### config.mk
export PLATFORM = asap7
export DESIGN_NAME = prog_fetch_unit_flat
export DESIGN_NICKNAME = d
export VERILOG_FILES = /design/src/rtl/pfu_pkg.sv /design/src/rtl/pfu_if.sv /design/src/rtl/pfu_mem.sv /design/src/rtl/prog_fetch_unit.sv /design/src/flat_wrapper.sv
export SDC_FILE = /design/constraint.sdc
export NUM_CORES = 2
export LEC_CHECK = 0
export ABC_AREA = 1
export BUFFER_PORTS_ARGS = -buffer_cell BUFx2_ASAP7_75t_R
export CAP_MARGIN = 20
export CELL_PAD_IN_SITES_DETAIL_PLACEMENT = 0
export CELL_PAD_IN_SITES_GLOBAL_PLACEMENT = 2
export CORE_MARGIN = 1
export CORE_UTILIZATION = 35
export CORNER = TC
export DETAILED_ROUTE_END_ITERATION = 12
export HOLD_SLACK_MARGIN = 2.0
export PLACE_DENSITY = 0.75
export SKIP_LAST_GASP = 1
export SLEW_MARGIN = 25
export SYNTH_ARGS = -nofsm -noshare
export SYNTH_HDL_FRONTEND = slang
export SYNTH_SLANG_ARGS = --single-unit
export TNS_END_PERCENT = 1
### constraint.sdc
# times in ps, capacitances in fF
create_clock -name clk -period 480 [get_ports clk]
set_input_delay 48 -clock clk [delete_from_list [all_inputs] [get_ports clk]]
set_output_delay 48 -clock clk [all_outputs]
set_load 5 [all_outputs]
### src/rtl/pfu_pkg.sv
// Shared types and helpers for the program fetch unit.
// Parity storage is enabled by defining PFU_PARITY_EN.
package pfu_pkg;

  typedef enum logic [1:0] {
    ST_IDLE = 2'd0,
    ST_LOAD = 2'd1,
    ST_RUN  = 2'd2
  } pfu_state_e;

  localparam int unsigned PAR_MAX_W = 64;

  // Even parity: returned bit makes the total count of ones even.
  function automatic logic even_parity(input logic [PAR_MAX_W-1:0] d);
    return ^d;
  endfunction

endpackage

### src/rtl/pfu_if.sv
// Load-stream and fetch-side signals of the program fetch unit.
// parity_err exists only when PFU_PARITY_EN is defined.
interface pfu_if #(
  parameter int unsigned IW = 12,
  parameter int unsigned AW = 8
);
  logic          load_start;
  logic [AW-1:0] load_base;
  logic          load_valid;
  logic [IW-1:0] load_data;
  logic          load_last;
  logic          load_ready;
  logic          load_done;
  logic          run_en;
  logic          stall;
  logic          branch_en;
  logic [AW-1:0] branch_addr;
  logic [AW-1:0] pc;
  logic [IW-1:0] instr;
  logic          instr_valid;
  logic          busy;
`ifdef PFU_PARITY_EN
  logic          parity_err;
`endif

  modport master (
    output load_start, load_base, load_valid, load_data, load_last,
    output run_en, stall, branch_en, branch_addr,
`ifdef PFU_PARITY_EN
    input  parity_err,
`endif
    input  load_ready, load_done, pc, instr, instr_valid, busy
  );

  modport slave (
    input  load_start, load_base, load_valid, load_data, load_last,
    input  run_en, stall, branch_en, branch_addr,
`ifdef PFU_PARITY_EN
    output parity_err,
`endif
    output load_ready, load_done, pc, instr, instr_valid, busy
  );

endinterface

### src/rtl/pfu_mem.sv
// Instruction store: one synchronous write port, one synchronous read port, no reset.
module pfu_mem #(
  parameter int unsigned W     = 12,
  parameter int unsigned DEPTH = 256,
  parameter int unsigned AW    = 8
) (
  input  logic          clk,
  input  logic          we_i,
  input  logic [AW-1:0] waddr_i,
  input  logic [W-1:0]  wdata_i,
  input  logic          re_i,
  input  logic [AW-1:0] raddr_i,
  output logic [W-1:0]  rdata_o
);

  logic [W-1:0] mem_q [DEPTH];
  logic [W-1:0] rdata_q;

  always_ff @(posedge clk) begin
    if (we_i) mem_q[waddr_i] <= wdata_i;
    if (re_i) rdata_q <= mem_q[raddr_i];
  end

  assign rdata_o = rdata_q;

endmodule

### src/rtl/prog_fetch_unit.sv
// Program store with PC and fetch sequencer: loads an image over a valid/ready stream, then fetches.
// Define PFU_PARITY_EN to store an even-parity bit per word and report parity_err on fetch.
module prog_fetch_unit
  import pfu_pkg::*;
#(
  parameter int unsigned IW       = 12,
  parameter int unsigned AW       = 8,
  parameter int unsigned DEPTH    = 256,
  parameter int unsigned RESET_PC = 0
) (
  input  logic  clk,
  input  logic  rst_n,
  pfu_if.slave  bus
);

`ifdef PFU_PARITY_EN
  localparam int unsigned PAR_W = 1;
`else
  localparam int unsigned PAR_W = 0;
`endif
  localparam int unsigned MW = IW + PAR_W;

  pfu_state_e    state_q;
  logic [AW-1:0] pc_q;
  logic [AW-1:0] wr_addr_q;
  logic          instr_valid_q;
  logic          load_ready_q;
  logic          load_done_q;
  logic          rd_seen_q;

  logic          mem_we_c;
  logic          mem_re_c;
  logic [MW-1:0] wdata_c;
  logic [MW-1:0] rdata_c;

  function automatic logic [AW-1:0] mod_depth(input logic [AW-1:0] a);
    return AW'(32'(a) % DEPTH);
  endfunction

  // Address increment that wraps at DEPTH-1 rather than at 2**AW-1.
  function automatic logic [AW-1:0] next_addr(input logic [AW-1:0] a);
    return (32'(a) == DEPTH - 1) ? '0 : a + AW'(1);
  endfunction

  assign mem_we_c = (state_q == ST_LOAD) && bus.load_valid && load_ready_q;
  assign mem_re_c = (state_q == ST_RUN) && bus.run_en && !bus.stall;

`ifdef PFU_PARITY_EN
  assign wdata_c = {even_parity(PAR_MAX_W'(bus.load_data)), bus.load_data};
`else
  assign wdata_c = bus.load_data;
`endif

  pfu_mem #(.W(MW), .DEPTH(DEPTH), .AW(AW)) u_mem (
    .clk     (clk),
    .we_i    (mem_we_c),
    .waddr_i (wr_addr_q),
    .wdata_i (wdata_c),
    .re_i    (mem_re_c),
    .raddr_i (pc_q),
    .rdata_o (rdata_c)
  );

  always_ff @(posedge clk or negedge rst_n) begin
    if (!rst_n) begin
      state_q       <= ST_IDLE;
      pc_q          <= AW'(RESET_PC);
      wr_addr_q     <= '0;
      instr_valid_q <= 1'b0;
      load_ready_q  <= 1'b0;
      load_done_q   <= 1'b0;
      rd_seen_q     <= 1'b0;
    end else begin
      load_done_q <= 1'b0;
      if (mem_re_c) rd_seen_q <= 1'b1;
      unique case (state_q)
        ST_IDLE: begin
          if (bus.load_start) begin
            state_q      <= ST_LOAD;
            wr_addr_q    <= mod_depth(bus.load_base);
            load_ready_q <= 1'b1;
          end else if (bus.run_en) begin
            state_q <= ST_RUN;
            pc_q    <= AW'(RESET_PC);
          end
        end
        ST_LOAD: begin
          if (mem_we_c) begin
            wr_addr_q <= next_addr(wr_addr_q);
            if (bus.load_last) begin
              state_q      <= ST_IDLE;
              load_ready_q <= 1'b0;
              load_done_q  <= 1'b1;
            end
          end
        end
        ST_RUN: begin
          // Stall outranks branch; a stalled branch is dropped, the driver must hold it.
          if (!bus.run_en) begin
            state_q       <= ST_IDLE;
            instr_valid_q <= 1'b0;
          end else if (!bus.stall) begin
            instr_valid_q <= 1'b1;
            pc_q          <= bus.branch_en ? mod_depth(bus.branch_addr) : next_addr(pc_q);
          end
        end
        default: state_q <= ST_IDLE;
      endcase
    end
  end

  // The read register has no reset, so instr reads as zero until the first fetch.
  assign bus.instr       = rd_seen_q ? rdata_c[IW-1:0] : '0;
  assign bus.pc          = pc_q;
  assign bus.instr_valid = instr_valid_q;
  assign bus.load_ready  = load_ready_q;
  assign bus.load_done   = load_done_q;
  assign bus.busy        = (state_q != ST_IDLE);

`ifdef PFU_PARITY_EN
  assign bus.parity_err = rd_seen_q & (^rdata_c);
`endif

endmodule

### src/flat_wrapper.sv
// flat-port wrapper written by rule: the top's interface ports become plain ports
module prog_fetch_unit_flat import pfu_pkg::*;
#(
  parameter int unsigned IW       = 12,
  parameter int unsigned AW       = 8,
  parameter int unsigned DEPTH    = 256,
  parameter int unsigned RESET_PC = 0
)
  (clk, rst_n, bus_load_start, bus_load_base, bus_load_valid, bus_load_data, bus_load_last, bus_run_en, bus_stall, bus_branch_en, bus_branch_addr, bus_load_ready, bus_load_done, bus_pc, bus_instr, bus_instr_valid, bus_busy);
  pfu_if #(.IW(IW), .AW(AW)) bus_i ();
  input  logic clk;
  input  logic rst_n;
  input wire logic [$bits(bus_i.load_start)-1:0] bus_load_start;
  input wire logic [$bits(bus_i.load_base)-1:0] bus_load_base;
  input wire logic [$bits(bus_i.load_valid)-1:0] bus_load_valid;
  input wire logic [$bits(bus_i.load_data)-1:0] bus_load_data;
  input wire logic [$bits(bus_i.load_last)-1:0] bus_load_last;
  input wire logic [$bits(bus_i.run_en)-1:0] bus_run_en;
  input wire logic [$bits(bus_i.stall)-1:0] bus_stall;
  input wire logic [$bits(bus_i.branch_en)-1:0] bus_branch_en;
  input wire logic [$bits(bus_i.branch_addr)-1:0] bus_branch_addr;
  output wire logic [$bits(bus_i.load_ready)-1:0] bus_load_ready;
  output wire logic [$bits(bus_i.load_done)-1:0] bus_load_done;
  output wire logic [$bits(bus_i.pc)-1:0] bus_pc;
  output wire logic [$bits(bus_i.instr)-1:0] bus_instr;
  output wire logic [$bits(bus_i.instr_valid)-1:0] bus_instr_valid;
  output wire logic [$bits(bus_i.busy)-1:0] bus_busy;
  assign bus_i.load_start = bus_load_start;
  assign bus_i.load_base = bus_load_base;
  assign bus_i.load_valid = bus_load_valid;
  assign bus_i.load_data = bus_load_data;
  assign bus_i.load_last = bus_load_last;
  assign bus_i.run_en = bus_run_en;
  assign bus_i.stall = bus_stall;
  assign bus_i.branch_en = bus_branch_en;
  assign bus_i.branch_addr = bus_branch_addr;
  assign bus_load_ready = bus_i.load_ready;
  assign bus_load_done = bus_i.load_done;
  assign bus_pc = bus_i.pc;
  assign bus_instr = bus_i.instr;
  assign bus_instr_valid = bus_i.instr_valid;
  assign bus_busy = bus_i.busy;
  prog_fetch_unit #(.IW(IW), .AW(AW), .DEPTH(DEPTH), .RESET_PC(RESET_PC)) u_core (.clk(clk), .rst_n(rst_n), .bus(bus_i));
endmodule
## Word-level counts from Yosys, hierarchy flattened

Memories as Yosys holds them, arrays and structs flattened. A register that Yosys moved wholly into a read port is not among the register bits.
Cells that the tools add are included.

| word-level totals | value |
|---|---|
| bits in writable memories | 3072 |
| register bits | 22 |
| memories | 1 |
| logic and storage cells | 67 |

| cells by class | value |
|---|---|
| add/sub/neg operators | 2 |
| muxes and demuxes | 29 |
| equality and inequality tests | 14 |
| reduce and logical (&&, ||, !) cells | 14 |

Memories:

| name | words | bits a word | rd ports | clocked after memory_dff | write ports | RTL line | source |
|---|---|---|---|---|---|---|---|
| u_core.u_mem.mem_q | 256 | 12 | 1 | 1 | 1 | pfu_mem.sv:16 | `logic [W-1:0] mem_q [DEPTH];` |

Operator list:

| operator | number |
|---|---|
| 2-to-1 mux 8 bit | 9 |
| case mux 8 bit (2 select lines) | 2 |
| adder 8 x 1 -> 8 bit, second input constant | 2 |
| == test 8 bit, second input constant | 2 |
| inequality test 2 bit, second input constant | 8 |
| 2-to-1 mux 12 bit | 1 |
| 2-to-1 mux 1 bit | 10 |
| 2-to-1 mux 2 bit | 5 |
| AND reduction 4 bit | 2 |
| case mux 2 bit (3 select lines) | 1 |
| nonzero test 2 bit | 3 |
| AND reduction 5 bit | 1 |
| logical AND 1 bit | 4 |
| inequality test 3 bit, second input constant | 1 |
| AND reduction 3 bit | 1 |
| == test 2 x 1 -> 1 bit, second input constant | 1 |
| == test 2 bit, second input constant | 1 |
| zero test 2 bit | 1 |
| inequality test 2 x 1 -> 1 bit, second input constant | 1 |
| case mux 1 bit (2 select lines) | 1 |
| AND reduction 2 bit | 1 |
| zero test 1 bit | 1 |

## Logic depth before layout (Yosys ltp)

| logic depth | value |
|---|---|
| depth in word-level cells | 6 |
| mapped depth | 14 |
| depth with buffers taken out | 12 |

## Hierarchy

Synthesis repeated with hierarchy kept, for this count alone.

| second synthesis, totals | value |
|---|---|
| cell total of the unflattened synthesis | 17786 |
| area total of the unflattened synthesis | 2227.124 µm² |

By module, submodules not included:

| module | times used | sequential area each (µm²) | area each (µm²) | cells an instance |
|---|---|---|---|---|
| pfu_mem | 1 | 899.294 | 2203.125 | 17593 |
| prog_fetch_unit | 1 | 8.340 | 23.999 | 193 |

## Worst setup path after synthesis

No wires, ideal clock.

| timing | value |
|---|---|
| path kind | flip-flop to flip-flop |
| from | register u_core.state_q[1] |
| to | memory u_core.u_mem.mem_q[177][5] |
| buffers on the path | 4 |
| data required time | 462.0 ps |
| cell stages (with the launch flop) | 13 |
| data arrival time | 360.2 ps |
| path slack | 101.8 ps |
| cell sequence | DFFASRHQNx1 > INVx2 > NOR2x2 > AND3x4 > BUFx6f > AND3x4 > AND3x4 > BUFx12f > BUFx12f > NAND2x2 > BUFx6f > NAND2x1 > OA21x2 |

| on the way | value |
|---|---|
| word-level cells in the longest chain between the ends | 5 |

RTL lines:

| item | RTL line | source |
|---|---|---|
| start: declaration | prog_fetch_unit.sv:23 | `pfu_state_e state_q;` |
| start signal: assignment | prog_fetch_unit.sv:66 | `state_q <= ST_IDLE;` |
| start signal: assignment | prog_fetch_unit.sv:79 | `state_q <= ST_LOAD;` |
| start signal: assignment | prog_fetch_unit.sv:83 | `state_q <= ST_RUN;` |
| == test 2 x 1 -> 1 bit | prog_fetch_unit.sv:45 | `assign mem_we_c = (state_q == ST_LOAD) && bus.load_valid && load_ready_q;` |
| logical AND 1 bit (2 in a row) | prog_fetch_unit.sv:45 |  |
| 2-to-1 mux 1 bit | pfu_mem.sv:20 | `if (we_i) mem_q[waddr_i] <= wdata_i;` |
| 2-to-1 mux 1 bit (implied by the code) | pfu_mem.sv:20 |  |
| end: declaration | pfu_mem.sv:16 |  |

No other way between the ends.

==> metrics.cfg <==
[outcome]
status = finished, violations left
violations = negative setup slack

[cts]
cts.sinks = 3106
cts_root_buf = BUFx16f
clockBufferDepth = 4
clk_pin_slew_ps = 19
h-tree-depth = 4
cts_tree = done
cts_buffers = 181
clk_latency_ps = 135

[routing]
wl_m2_mm = 26.9
viasPerCell = 8.46
wl_m4_mm = 4.79
drc = 0
drtPass1Iterations = 4
route.m3.wl_mm = 30.5
vias = 150000
drtIter0Drc = 2799
wire_per_inst_um = 3.55
routed_wl_mm = 63.1
ant_nets = 0

[layout]
antenna-diode-count = 0
nets = 16700
final_cell_mix = DFFHQNx1 (3084), AO21x1 (3067), NOR2x1 (2441)
register_area_um2 = 908
multi_input_area_um2 = 1060
stdcell_count = 17800
drive_above_1_share = 0.159
area_growth_pct = 5.21
fill_cells = 29400
final_common_cell = DFFHQNx1

[die]
num_rows = 291
start_util = 0.351
coreArea_um2 = 6180
die_w_um = 80.7
ios = 60
die_y_um = 80.7
die-area_um2 = 6510

[pwr]
power_frac_comb = 0.308
internal-power_mw = 18.1
swShare = 0.315
p_seq_frac = 0.416
ir_worst_vdd_mv = 4.75
clkPwrFrac = 0.276
power_switching_mw = 8.32
power.density_nw_per_um2 = 11600
leakage_nw = 2370

[flow_run]
drv_cap = 0

[setup_path]
crit_slowest_cell = DFFASRHQNx1
critPathLaunchType = flip-flop
reg2reg_depth = 15
path_buf_inv = 6
crit_fanout = 27
slowest_delay_ps = 64
reg2reg_slack_ps = -13
cp-end-kind = flip-flop
crit_cells = 15
cp_common_cell = BUFx6f
path_cells = BUFx3 -> BUFx6f -> BUFx6f -> NAND2x2 -> BUFx6f -> BUFx6f -> BUFx3 -> OA22x2 -> AOI21x1 -> OAI21x1 -> AOI21x1 -> NOR2x1 -> OAI21x1 -> NOR2x1 -> OAI21x1
cp.required_ps = 593
path_class = flip-flop to flip-flop
critPathTopFamily = buffers and inverters
arrival_ps = 606

[worst_hold_path]
worst_hold_path_type = input pin to flip-flop
min_path_cells = 6

[grt]
globalRoute.totalOverflow = 0
grt_max_degree = 116
grt_pass1_vias = 122000
grt_usage = 0.111
grt_pass1_wl_mm = 86.6

[timing]
min_period_over_period = 1.03
finalCriticalPeriod_ps = 493
hold_viol = 0
tns_ps = -79.0
worstMarginPinSlew_ps = 305
fin_ws_ps = -12.9
rsz0062_at_grt = true
slew_headroom = 0.0477
fin_skew_ps = 15.4
setup_viol = 13
fmax_mhz = 2030
slew_viol_final = 0

[place]
port_buffers = 59
dp.cells = 17300
dpl.hpwl_mm = 40.5
place_congestion = 0.598

[logic_synthesis]
syn_inst = 17000
synth_area_um2 = 2170
ys_seq_area_frac = 0.419
synth_seq_cells = 3106
yosysWarnings = 1
ys_types = 39
syn-mean-instance-area_um2 = 0.127

[stage by stage]
stage               power [mW]  instance area, µm²   util  worst slack, ps  hold slack (ps)
floorplan                 17.8                2170      -              102             26.8
global placement          19.2                2160  0.350            -11.7             62.9
detailed placement        19.2                2160  0.350            -13.4             62.8
CTS                       26.4                2270  0.368            -1.90             2.06
global route              27.1                2280  0.369            -13.6             9.56
finish                    26.4                2280  0.369            -12.9             23.3
[synthesized netlist by cell type, drive strengths merged]
cell	n	area share
XOR2	1	0.000074
OA21	963	0.045
OA22	135	0.0091
AND3	83	0.0037
OR3	58	0.0023
DFFHQN	3084	0.41
OAI22	66	0.0044
NOR3	6	0.00044
OAI21	893	0.048
AOI211	19	0.0015
BUF	1544	0.057
TIEHI	1	0.000020
OR2	17	0.00069
AO21	3073	0.12
AOI22	464	0.031
AO22	16	0.00097
AOI21	1031	0.055
INV	1664	0.034
NOR2	2477	0.10
AO32	2	0.00011
AND4	1	0.000047
NAND2	1230	0.053
OA211	1	0.000054
DFFASRHQN	22	0.0038
AND2	94	0.0040
NAND3	68	0.0050
[worst paths after layout]
check / startpoint / endpoint
setup / recovery: u_core.bus.pc[0] / u_core.u_mem.rdata_o[8]
hold / removal: bus_load_data[0] / u_core.u_mem.mem_q[82][0]
setup reg to reg: u_core.bus.pc[0] / u_core.u_mem.rdata_o[8]
hold reg to reg: u_core.u_mem.mem_q[149][4] / u_core.u_mem.mem_q[149][4]
max in group asynchronous: rst_n / u_core.bus.pc[6]
min in group asynchronous: rst_n / u_core.bus.load_done
[timing repair]
action,CTS,global route
setup buffers,4,14
resized for setup,5,31
hold endpoints to repair,653,8
gates cloned,0,5
hold buffers,155,1
endpoints found under the setup margin,7,75
pin swaps,4,29
[registers in the layout, indices dropped and copies added (netlist names)]
name	flops
u_core.bus.pc	8
u_core.rd_seen_q	1
u_core.u_mem.rdata_o	12
u_core.bus.load_ready	1
u_core.state_q	2
u_core.bus.load_done	1
u_core.bus.instr_valid	1
u_core.wr_addr_q	8
u_core.u_mem.mem_q	3072
[logic make-up (layout without fill, tap and decap cells)]
kind of cell,after synthesis,after routing,synth area share
simple gates,4034,4034,0.170
xor+xnor,1,1,0.0000740
compound gates,6663,6663,0.320
other cells,1,22,0.0000202
flops,3106,3106,0.419
buf+inv,3208,2928,0.0907
[tightest hold or removal path: cells and delay by family]
kind,cells,cell delay (ps)
AND/OR/NAND/NOR,1,17
buffers and inverters,4,79
AO/OA/AOI/OAI,1,19
[per-layer routing]
| metal | share of wire | track usage |
|---|---|---|
| M7 | 0.00036 | 0 |
| M6 | 0 | 0 |
| M5 | 0.013 | 0.0104 |
| M4 | 0.076 | 0.0175 |
| M3 | 0.48 | 0.229 |
| M2 | 0.43 | 0.282 |
[power groups by stage]
stage	Sequential [mW]	Combinational, mW	Clock [mW]
after global routing	11.0	8.48	7.55
after floorplan	11.2	6.62	0
after detailed placement	11.3	7.98	0
after global placement	11.3	7.95	0
after CTS	11.0	8.06	7.33
final	11.0	8.15	7.29
[cell type report]
class                           instances  share of cell area
Clock inverter                         25             0.00151
Clock buffer                          297              0.0418
Inverter                             1664              0.0326
Multi-Input combinational cell      10700               0.466
Tap cell                             1021              0.0131
Sequential cell                      3106               0.398
Timing Repair Buffer                  942              0.0464
Tie cell                               22            0.000422
(Power assumes the default switching activity.)
